`config.mk`:
```
export PLATFORM = asap7
export DESIGN_NAME = spi_slave_flat
export DESIGN_NICKNAME = d
export VERILOG_FILES = /design/src/rtl/spi_slave_if.sv /design/src/rtl/spi_slave.sv /design/src/flat_wrapper.sv
export SDC_FILE = /design/constraint.sdc
export NUM_CORES = 1
export LEC_CHECK = 0
export BUFFER_PORTS_ARGS = -buffer_cell BUFx2_ASAP7_75t_R
export CAP_MARGIN = 30
export CORE_ASPECT_RATIO = 1.25
export CORE_MARGIN = 1
export CORE_UTILIZATION = 25
export CORNER = TC
export DETAILED_ROUTE_END_ITERATION = 8
export PLACE_DENSITY = 0.52
export SETUP_SLACK_MARGIN = 2.0
export SLEW_MARGIN = 10
export SYNTH_ARGS = -nofsm -noshare
export SYNTH_HDL_FRONTEND = slang
export SYNTH_SLANG_ARGS = --single-unit
```
`constraint.sdc`:
```
# times in ps, capacitances in fF
create_clock -name clk -period 710 [get_ports clk]
set_clock_uncertainty 15 [all_clocks]
set_input_delay 71 -clock clk [delete_from_list [all_inputs] [get_ports clk]]
set_output_delay 71 -clock clk [all_outputs]
set_load 2 [all_outputs]
```
`src/rtl/spi_slave_if.sv`:
```
// rtl/spi_slave_if.sv - SPI slave bus: serial pins plus parallel rx/tx side
interface spi_slave_if;
    logic       SS_n;
    logic       MOSI;
    logic       MISO;
    logic [9:0] rx_data;
    logic       rx_valid;
    logic [7:0] tx_data;
    logic       tx_valid;

    modport slave (
        input  SS_n, MOSI, tx_data, tx_valid,
        output MISO, rx_data, rx_valid
    );

    modport master (
        output SS_n, MOSI, tx_data, tx_valid,
        input  MISO, rx_data, rx_valid
    );
endinterface

```
`src/rtl/spi_slave.sv`:
```
// rtl/spi_slave.sv - 10-bit command/payload SPI slave with read-data reply
// Optional embedded assertions: define SPI_SLAVE_ASSERT_EN.
module spi_slave (
    input  logic       clk,
    input  logic       rst_n,
    spi_slave_if.slave bus
);
    typedef enum logic [2:0] {
        IDLE      = 3'd0,
        CHK_CMD   = 3'd1,
        WRITE     = 3'd2,
        READ_ADD  = 3'd3,
        READ_DATA = 3'd4
    } state_t;

    state_t     r_state;
    state_t     w_next_state;
    logic [3:0] r_bit_cnt;
    logic [8:0] r_shift;
    logic [9:0] r_rx_data;
    logic       r_rx_valid;
    logic       r_addr_rcvd;
    logic       r_tx_wait;
    logic [7:0] r_tx_buf;
    logic [3:0] r_tx_cnt;
    logic       r_miso;

    logic w_in_word;
    logic w_abort;
    logic w_shift_en;
    logic w_word_done;

    assign w_in_word   = (r_state == WRITE) || (r_state == READ_ADD) || (r_state == READ_DATA);
    assign w_abort     = (r_state != IDLE) && bus.SS_n;
    // A count of 10 marks the word complete; further MOSI bits are dropped.
    assign w_shift_en  = w_in_word && !bus.SS_n && (r_bit_cnt < 4'd10);
    assign w_word_done = w_shift_en && (r_bit_cnt == 4'd9);

    always_ff @(posedge clk or negedge rst_n) begin
        if (!rst_n) begin
            r_state <= IDLE;
        end else begin
            r_state <= w_next_state;
        end
    end

    always_comb begin
        w_next_state = r_state;
        case (r_state)
            IDLE: begin
                if (!bus.SS_n) w_next_state = CHK_CMD;
            end
            CHK_CMD: begin
                if (bus.SS_n)          w_next_state = IDLE;
                else if (!bus.MOSI)    w_next_state = WRITE;
                else if (r_addr_rcvd)  w_next_state = READ_DATA;
                else                   w_next_state = READ_ADD;
            end
            default: begin
                if (bus.SS_n) w_next_state = IDLE;
            end
        endcase
    end

    always_ff @(posedge clk or negedge rst_n) begin
        if (!rst_n) begin
            r_bit_cnt   <= 4'd0;
            r_shift     <= 9'd0;
            r_rx_data   <= 10'd0;
            r_rx_valid  <= 1'b0;
            r_addr_rcvd <= 1'b0;
            r_tx_wait   <= 1'b0;
            r_tx_buf    <= 8'd0;
            r_tx_cnt    <= 4'd0;
            r_miso      <= 1'b0;
        end else begin
            r_rx_valid <= 1'b0;
            if (w_abort) begin
                r_bit_cnt <= 4'd0;
                r_shift   <= 9'd0;
                r_tx_wait <= 1'b0;
                r_tx_cnt  <= 4'd0;
                r_miso    <= 1'b0;
            end else begin
                if (r_state == CHK_CMD) begin
                    r_shift   <= {r_shift[7:0], bus.MOSI};
                    r_bit_cnt <= 4'd1;
                end else if (w_shift_en) begin
                    r_shift   <= {r_shift[7:0], bus.MOSI};
                    r_bit_cnt <= r_bit_cnt + 4'd1;
                end

                if (w_word_done) begin
                    r_rx_data  <= {r_shift, bus.MOSI};
                    r_rx_valid <= 1'b1;
                    if (r_state == READ_ADD)  r_addr_rcvd <= 1'b1;
                    if (r_state == READ_DATA) begin
                        r_addr_rcvd <= 1'b0;
                        r_tx_wait   <= 1'b1;
                    end
                end

                // Reply bits leave MSB first, starting the cycle after the latch.
                if (r_tx_wait && bus.tx_valid) begin
                    r_tx_buf  <= bus.tx_data;
                    r_tx_cnt  <= 4'd8;
                    r_tx_wait <= 1'b0;
                end else if (r_tx_cnt != 4'd0) begin
                    r_tx_buf <= {r_tx_buf[6:0], 1'b0};
                    r_tx_cnt <= r_tx_cnt - 4'd1;
                end

                if (r_tx_cnt != 4'd0) r_miso <= r_tx_buf[7];
                else                  r_miso <= 1'b0;
            end
        end
    end

    assign bus.MISO     = r_miso;
    assign bus.rx_data  = r_rx_data;
    assign bus.rx_valid = r_rx_valid;

`ifdef SPI_SLAVE_ASSERT_EN
    a_reset_clears: assert property (@(posedge clk)
        !rst_n |=> (r_miso == 1'b0 && r_rx_valid == 1'b0 && r_rx_data == 10'd0));
    a_valid_single: assert property (@(posedge clk) disable iff (!rst_n)
        r_rx_valid |=> !r_rx_valid);
`else
    // built without embedded checks
`endif
endmodule

```
`src/flat_wrapper.sv`:
```
// flat-port wrapper written by rule: the top's interface ports become plain ports
module spi_slave_flat 
  (clk, rst_n, bus_SS_n, bus_MOSI, bus_tx_data, bus_tx_valid, bus_MISO, bus_rx_data, bus_rx_valid);
  spi_slave_if bus_i ();
  input  logic clk;
  input  logic rst_n;
  input wire logic [$bits(bus_i.SS_n)-1:0] bus_SS_n;
  input wire logic [$bits(bus_i.MOSI)-1:0] bus_MOSI;
  input wire logic [$bits(bus_i.tx_data)-1:0] bus_tx_data;
  input wire logic [$bits(bus_i.tx_valid)-1:0] bus_tx_valid;
  output wire logic [$bits(bus_i.MISO)-1:0] bus_MISO;
  output wire logic [$bits(bus_i.rx_data)-1:0] bus_rx_data;
  output wire logic [$bits(bus_i.rx_valid)-1:0] bus_rx_valid;
  assign bus_i.SS_n = bus_SS_n;
  assign bus_i.MOSI = bus_MOSI;
  assign bus_i.tx_data = bus_tx_data;
  assign bus_i.tx_valid = bus_tx_valid;
  assign bus_MISO = bus_i.MISO;
  assign bus_rx_data = bus_i.rx_data;
  assign bus_rx_valid = bus_i.rx_valid;
  spi_slave u_core (.clk(clk), .rst_n(rst_n), .bus(bus_i));
endmodule
```
==> flow_summary.ini, run 1 <==
[logic_synthesis]
yosysUniqueCellTypes = 25
yosys_warnings = 1
syn_area_per_cell_um2 = 0.151
synth_seq_cells = 42
synthesis.area_um2 = 29.7
synthArstFlopShare = 1.00
synth_most_common_cell = DFFASRHQNx1
synthFlopType = DFFASRHQNx1
seq_area_frac_synth = 0.537
synth_cells = 196
synth_commonest_cells = DFFASRHQNx1, INVx1, NAND2x1
synth_top_area_frac = 0.537
ys_top_cells_by_area = DFFASRHQNx1, OA211x2, NAND2x1
synth_top_area_cell = DFFASRHQNx1

[worst_setup_path]
crit_start = u_core.r_state[0]$_DFFE_PN0P_
r2r_start = u_core.r_state[0]$_DFFE_PN0P_
crit_slowest_cell = DFFASRHQNx1
start_kind = flip-flop
cp.required_ps = 746
cp_cell_sequence = INVx1 > OAI21x1 > OAI21x1 > AO32x1
crit_end = u_core.r_tx_buf[0]$_DFFE_PN0P_
r2r_cells = 4
rrSetupSlack_ps = 408
critPathKind = flip-flop to flip-flop
max_stage_delay_ps = 76
critical_path.max_fanout = 20
reg2reg_to = u_core.r_tx_buf[0]$_DFFE_PN0P_
cp-end-kind = flip-flop
crit_top_cell = OAI21x1
worstPathArrival_ps = 337

[placed_design]
place_hpwl_um = 349
dp_cells = 342
routabilityCongestion = 0.502
portBuffers = 24

[timing]
min_period_over_period = 0.425
slew_violations = 0
slew-limit-headroom = 0.433
finalHoldViolCount = 0
rsz0062_at_grt = no
period_minus_slack_ps = 302
fin_tns_setup_ps = 0
whs_ps = 21.9
fmax_ghz = 3.31
tightest_slew_ps = 181
final-setup-viol-count = 0

[grt]
use_m3 = 0.0784
grt_use_m2 = 0.0735
busiest_layer = M3
grt_use_total = 0.0378
grt_max_degree = 43
grt_pass1_vias = 1778
grt_overflow = 0
m4_usage = 0.0124
grt_pass1_wl_um = 784

[clocking]
post_cts_resize_count = 0
cts_hold_buf = 0
cts_max_level = 2
cts_root_buffer = BUFx4
cts.path.max_buffers = 2
post-cts-setup-buffers = 0
cts_tree = done
path_clk_slew_ps = 24
insertion_delay_ps = 57
cts.sinks = 42
cts_buffers = 5

[floorplan]
fp.dieH_um = 14.2
die_w_um = 11.7
coreArea_um2 = 115
die_area_um2 = 167
ios = 25
start_util = 0.258
num_rows = 44

[drt]
drtIter0Drc = 48
vias_per_cell = 5.33
wl_per_cell_um = 1.39
routed_wl_um = 485
ant_nets = 0
num_vias = 1864
first_pass_iters = 2
drc = 0

[cells_and_area]
num_antenna_cells = 0
instances_no_fill = 350
synthToLayoutAreaGrowth_pct = 21.6
layout.nets = 274
drive_above_1_share = 0.355
post-route-util = 0.314

[min_path]
whs_path_depth = 2
hp-class = input pin to flip-flop

[run]
drv_cap = 0

[power]
cellPowerDensity_nw_per_um2 = 5160
total_power_uw = 186
vdd_drop_max_mv = 1.12
p_leak_nw = 24.5

[outcome]
status = complete, no violations
[stage by stage]
stage / cell area [µm²] / setup slack, ps
CTS: 36.1 / 406
finish: 36.1 / 408
global placement: 35.1 / 414
detailed placement: 35.1 / 411
floorplan: 31.5 / 452
global route: 36.1 / 389
[flip-flops by register name (all words and copies together) (netlist names)]
register / count
u_core.r_tx_buf: 8
u_core.bus.MISO: 1
u_core.r_tx_cnt: 4
u_core.r_tx_wait: 1
u_core.bus.rx_data: 10
u_core.r_bit_cnt: 4
u_core.r_shift: 9
u_core.r_addr_rcvd: 1
u_core.r_state: 3
u_core.bus.rx_valid: 1
[worst min-delay path by stage]
| stage | start | end | slack [ps] |
|---|---|---|---|
| finish | bus_tx_data[0] | u_core.r_tx_buf[0]$_DFFE_PN0P_ | 22 |
| global route | bus_tx_data[0] | u_core.r_tx_buf[0]$_DFFE_PN0P_ | 19 |
| CTS | bus_tx_data[0] | u_core.r_tx_buf[0]$_DFFE_PN0P_ | 20 |
| detailed placement | u_core.r_tx_buf[4]$_DFFE_PN0P_ | u_core.r_tx_buf[4]$_DFFE_PN0P_ | 42 |
| global placement | u_core.r_tx_buf[3]$_DFFE_PN0P_ | u_core.r_tx_buf[3]$_DFFE_PN0P_ | 41 |
| floorplan | rst_n | u_core.bus.MISO$_DFF_PN0_ | 35 |
[power by group]
group / switching, mW / leakage (nW) / internal, mW / total, mW
clock network: 0.0228 / 1.29 / 0.0251 / 0.0479
logic: 0.0286 / 16.7 / 0.0286 / 0.0572
registers: 0.0105 / 6.53 / 0.0707 / 0.0812
[layout by cell type, fill, tap and decap left out, types with 2 or more instances in the layout]
cell	Yosys	final
NAND2x1	21	21
AND2x2	6	6
AO21x1	5	5
BUFx4	0	5
OA211x2	20	20
DFFASRHQNx1	42	42
AND4x1	3	3
OAI21x1	4	4
INVx1	31	31
AND3x1	5	5
TIEHIx1	1	42
AO21x2	10	10
INVx2	3	3
NOR2x1	5	5
BUFx2	2	24
AOI21x1	8	8
AO32x1	2	2
OA21x2	17	17
BUFx10	0	2
[worst max-delay path: cells and delay by family (launching register included)]
kind | cells | cell delay, ps
buf+inv | 1 | 27
compound gates | 3 | 174
flops | 1 | 76
[cells by family (layout without fill, tap and decap cells)]
| family | Yosys count | count (layout) | synth area share |
|---|---|---|---|
| AO/OA/AOI/OAI | 66 | 66 | 0.241 |
| XOR/XNOR | 2 | 2 | 0.0108 |
| buffers and inverters | 41 | 66 | 0.0752 |
| flip-flops | 42 | 42 | 0.537 |
| other | 1 | 42 | 0.00147 |
| AND/OR/NAND/NOR | 44 | 44 | 0.135 |
[metal layers]
layer	wire, µm	part of all wire	vias to the layer above
M1	-	-	738
M2	181	0.37	1046
M3	250	0.52	56
M4	25	0.052	24
M5	27	0.056	0
M6	0	0	0
M7	0	0	-
[area by class of cell]
type                       count  area (µm²)
fill                         568        78.8
sequential                    42        15.9
multi-input combinational    112        11.5
tap                           88        2.57
tie                           42        1.84
timing repair buffer          24        1.75
inverter                      34        1.53
clock buffer                   7       0.919
clock inverter                 1      0.0729
Power figures use the tool's default switching activity.
==> run 2, diff against run 1 <==
clock period = 300 ps   (was 710 ps; I/O delays follow)
==> run 2 against run 1 <==
Effect of this change: wire length is 0.21% higher; clock power increased by 140%; sequential power rose by 140%; highest routed layer unchanged; total power increased by 140%.
==> flow_summary.ini, run 2 (synthesis gave the netlist of run 1 again) <==
[clocking]
cts_buffers = 5
cts.sinks = 42
post_cts_resize_count = 0
cts_max_level = 2
path_clk_slew_ps = 25
post-cts-setup-buffers = 0
insertion_delay_ps = 57
cts_tree = done
cts.path.max_buffers = 2
cts_root_buffer = BUFx4
cts_hold_buf = 13

[timing]
slew_violations = 0
min_period_over_period = 0.952
fin_tns_setup_ps = 0
rsz0062_at_grt = no
slew-limit-headroom = 0.420
whs_ps = 4.34
final-setup-viol-count = 0
fmax_ghz = 3.50
tightest_slew_ps = 186
period_minus_slack_ps = 286
finalHoldViolCount = 0

[worst_setup_path]
start_kind = flip-flop
worstPathArrival_ps = 312
cp-end-kind = flip-flop
critPathKind = flip-flop to flip-flop
cp_cell_sequence = NAND2x2 > NOR2x1 > AO21x2 > NOR2x1 > AO21x2
r2r_cells = 5
crit_slowest_cell = DFFASRHQNx1
critical_path.max_fanout = 13
max_stage_delay_ps = 81
cp.required_ps = 326

[grt]
grt_pass1_vias = 1893
grt_overflow = 0
grt_pass1_wl_um = 809
grt_max_degree = 43
grt_use_total = 0.0380

[power]
clock_power_share = 0.258
internal_power_uw = 297
p_leak_nw = 25.5
p_sw_uw = 148
vdd_drop_max_mv = 2.62
cellPowerDensity_nw_per_um2 = 12000
p_seq_frac = 0.431
power_frac_comb = 0.312
swShare = 0.333

[cells_and_area]
drive_above_1_share = 0.388
synthToLayoutAreaGrowth_pct = 25.1
largest_register_ffs = 10
num_antenna_cells = 0
layout.nets = 288
mostFrequentLayoutCells = DFFASRHQNx1, TIEHIx1, BUFx2

[outcome]
status = complete, no violations

[floorplan]
coreArea_um2 = 115
die_w_um = 11.7
die_area_um2 = 167
ios = 25
fp.dieH_um = 14.2
start_util = 0.258
num_rows = 44

[run]
drv_cap = 0

[placed_design]
routabilityCongestion = 0.506
portBuffers = 24
place_hpwl_um = 337

[drt]
routed_wl_um = 486
drtIter0Drc = 57
drc = 0
wl_per_cell_um = 1.34
num_vias = 1920
vias_per_cell = 5.27
first_pass_iters = 3
ant_nets = 0

[min_path]
hp-class = input pin to async pin
[run 2: changes by cell type in the layout (fill, tap and decap cells not counted), sizes merged]
cell,delta
BUF,+14
[run 2: critical path: cells and delay by family (launching register included)]
family,cells,cell delay (ps)
simple gates,3,93
flops,1,81
compound gates,2,78
[run 2: area by class of cell]
type | count | area (µm²)
clock inverters | 1 | 0.0729
flip-flops and latches | 42 | 15.9
clock buffers | 7 | 0.919
multi-input cells | 112 | 11.5
well taps | 88 | 2.57
inverters | 34 | 1.53
tie cells | 42 | 1.84
fillers | 571 | 77.7
repair buffers | 38 | 2.78
[run 2: stage by stage]
step | cell area, µm² | utilization | total power [mW] | std cells | setup slack [ps]
CTS | 37.1 | 0.323 | 0.450 | 364 | 15.1
finish | 37.1 | 0.323 | 0.445 | 364 | 14.3
floorplan | 31.5 | - | 0.311 | 237 | 41.7
detailed placement | 35.2 | 0.306 | 0.333 | 343 | 17.9
global route | 37.1 | 0.323 | 0.464 | 364 | 4.86
global placement | 35.2 | 0.306 | 0.332 | 343 | 23.4
[run 2: path summary, 6_finish.rpt]
path,from,endpoint,slack (ps)
max in group asynchronous,rst_n,u_core.r_tx_buf[0]$_DFFE_PN0P_,227
worst min-delay path,rst_n,u_core.bus.rx_data[2]$_DFFE_PN0P_,4
min in group clk,bus_tx_valid,u_core.r_tx_cnt[2]$_DFFE_PN0P_,5
worst max-delay path,u_core.r_state[1]$_DFFE_PN0P_,u_core.r_shift[1]$_DFFE_PN0P_,14
worst min register to register,u_core.r_tx_buf[1]$_DFFE_PN0P_,u_core.r_tx_buf[1]$_DFFE_PN0P_,41
worst max register to register,u_core.r_state[1]$_DFFE_PN0P_,u_core.r_shift[1]$_DFFE_PN0P_,14
[run 2: power groups by stage]
stage | combinational, mW | clock [mW] | sequential [mW]
2_1_floorplan | 0.118 | 0 | 0.193
3_3_place_gp | 0.136 | 0 | 0.196
3_5_place_dp | 0.137 | 0 | 0.196
4_1_cts | 0.140 | 0.118 | 0.192
5_1_grt | 0.147 | 0.123 | 0.194
6_report | 0.139 | 0.115 | 0.192
[run 2: layer usage]
metal	global-route usage	wire [µm]
M2	0.0748	188
M3	0.0785	243
M4	0.0122	28
M5	0.0198	25
M6	0	0
M7	0	0
==> run 3, diff against run 2 <==
==> constraint.sdc (replaced) <==
# times in ps, capacitances in fF
create_clock -name clk -period 300 [get_ports clk]
set_clock_uncertainty 15 [all_clocks]
set_input_delay 45 -clock clk [delete_from_list [all_inputs] [get_ports clk]]
set_output_delay 45 -clock clk [all_outputs]
set_load 2 [all_outputs]
==> run 3 against run 2 <==
Effect of this change: sequential power about the same; cell count down 3.3%; global-route usage about the same; die area unchanged; total power down 0.38%; clock power about the same; setup slack worse by 0.78 ps; hold slack worse by 1.6 ps; via count down 0.57%; final area down 2.4%; highest routed layer unchanged; register-to-register slack about the same; critical path depth unchanged.
==> flow_summary.ini, run 3 (synthesis gave the netlist of run 1 again) <==
[drt]
routed_wl_um = 486
ant_nets = 0
drtIter0Drc = 65
num_vias = 1909
drc = 0
drt-m2-wl_um = 185
wl_m3_um = 247
first_pass_iters = 3
vias_per_cell = 5.42
wl_per_cell_um = 1.38
wl_m4_um = 25

[worst_setup_path]
reg2reg_to = u_core.r_shift[1]$_DFFE_PN0P_
cp-end-kind = flip-flop
critPathKind = flip-flop to flip-flop
start_kind = flip-flop
worstPathArrival_ps = 313
cp.required_ps = 326
r2r_cells = 5
critical_path.max_fanout = 13
rrSetupSlack_ps = 14
r2r_start = u_core.r_state[1]$_DFFE_PN0P_

[clocking]
cts_hold_buf = 1
cts_max_level = 2
cts.path.max_buffers = 2
cts_tree = done
post-cts-setup-buffers = 0
cts.sinks = 42
cts_buffers = 5
path_clk_slew_ps = 25
insertion_delay_ps = 57
post_cts_resize_count = 0
cts_root_buffer = BUFx4

[timing]
fin_tns_setup_ps = 0
slew_violations = 0
final-setup-viol-count = 0
period_minus_slack_ps = 286
min_period_over_period = 0.955
tightest_slew_ps = 190
slew-limit-headroom = 0.406
finalHoldViolCount = 0
rsz0062_at_grt = no
fmax_ghz = 3.49

[cells_and_area]
num_antenna_cells = 0
drive_above_1_share = 0.360
largest_register_ffs = 10
design_area_um2 = 36.2
mostFrequentLayoutCells = DFFASRHQNx1, TIEHIx1, INVx1
synthToLayoutAreaGrowth_pct = 22.1
layout.nets = 276

[power]
vdd_drop_max_mv = 3.08
internal_power_uw = 295
swShare = 0.335
clock_power_share = 0.260
p_leak_nw = 24.7
cellPowerDensity_nw_per_um2 = 12200
total_power_uw = 443
p_sw_uw = 149
power_frac_comb = 0.308
p_seq_frac = 0.432

[outcome]
status = complete, no violations

[floorplan]
start_util = 0.258
ios = 25
die_area_um2 = 167
fp.dieH_um = 14.2
coreArea_um2 = 115
die_w_um = 11.7
num_rows = 44

[grt]
grt_use_total = 0.0384
grt_pass1_wl_um = 805
grt_pass1_vias = 1803
grt_overflow = 0
grt_max_degree = 43

[placed_design]
placed_cell_area_um2 = 35.2
routabilityCongestion = 0.523
place_hpwl_um = 334
portBuffers = 24

[run]
drv_cap = 0

[min_path]
hp-class = input pin to async pin
-- run 3: cell types whose count changed in the layout (fill, tap and decap cells not counted), sizes merged --
cell / delta
BUF: -12
-- run 3: how the worst max path moves through the flow --
stage | start | end | slack, ps | depth (start not counted)
detailed placement | u_core.r_state[1]$_DFFE_PN0P_ | u_core.r_shift[1]$_DFFE_PN0P_ | 18 | 5
global route | u_core.r_state[1]$_DFFE_PN0P_ | u_core.r_shift[0]$_DFFE_PN0P_ | 3 | 5
finish | u_core.r_state[1]$_DFFE_PN0P_ | u_core.r_shift[1]$_DFFE_PN0P_ | 14 | 5
CTS | u_core.r_state[1]$_DFFE_PN0P_ | u_core.r_shift[1]$_DFFE_PN0P_ | 15 | 5
global placement | u_core.r_state[1]$_DFFE_PN0P_ | u_core.r_shift[3]$_DFFE_PN0P_ | 22 | 5
floorplan | u_core.r_state[1]$_DFFE_PN0P_ | u_core.r_tx_buf[1]$_DFFE_PN0P_ | 42 | 6
-- run 3: worst max-delay path, cell delays in order (launching register included) --
cell and delay, ps:
DFFASRHQNx1 81, NAND2x2 32, NOR2x1 17, AO21x2 45
NOR2x1 45, AO21x2 34
-- run 3: area by class of cell --
class | count | area, µm²
Fill cell | 566 | 78.6
Tie cell | 42 | 1.84
Inverter | 34 | 1.53
Multi-Input combinational cell | 112 | 11.5
Sequential cell | 42 | 15.9
Tap cell | 88 | 2.57
Timing Repair Buffer | 26 | 1.91
Clock buffer | 7 | 0.919
Clock inverter | 1 | 0.0729
-- run 3: routing by layer --
metal,GRT usage,share of wire,up-vias
M2,0.0781,0.38,1076
M6,0,0,0
M5,0.0218,0.056,0
M1,-,-,742
M3,0.0761,0.51,68
M4,0.0124,0.051,23
M7,0,0,-
-- run 3: stage by stage --
stage / util / setup WS [ps] / cells / hold slack (ps)
5_1_grt: 0.316 / 2.91 / 352 / 1.98
3_3_place_gp: 0.306 / 22.0 / 343 / 41.6
6_report: 0.316 / 13.5 / 352 / 2.77
4_1_cts: 0.316 / 14.6 / 352 / 3.36
2_1_floorplan: - / 41.7 / 237 / 8.84
3_5_place_dp: 0.306 / 18.3 / 343 / 41.9
-- run 3: power groups by stage --
stage / Sequential [mW] / Clock (mW) / Combinational (mW)
finish: 0.192 / 0.115 / 0.137
global route: 0.194 / 0.123 / 0.146
CTS: 0.192 / 0.118 / 0.137
detailed placement: 0.196 / 0 / 0.137
global placement: 0.196 / 0 / 0.136
floorplan: 0.193 / 0 / 0.118
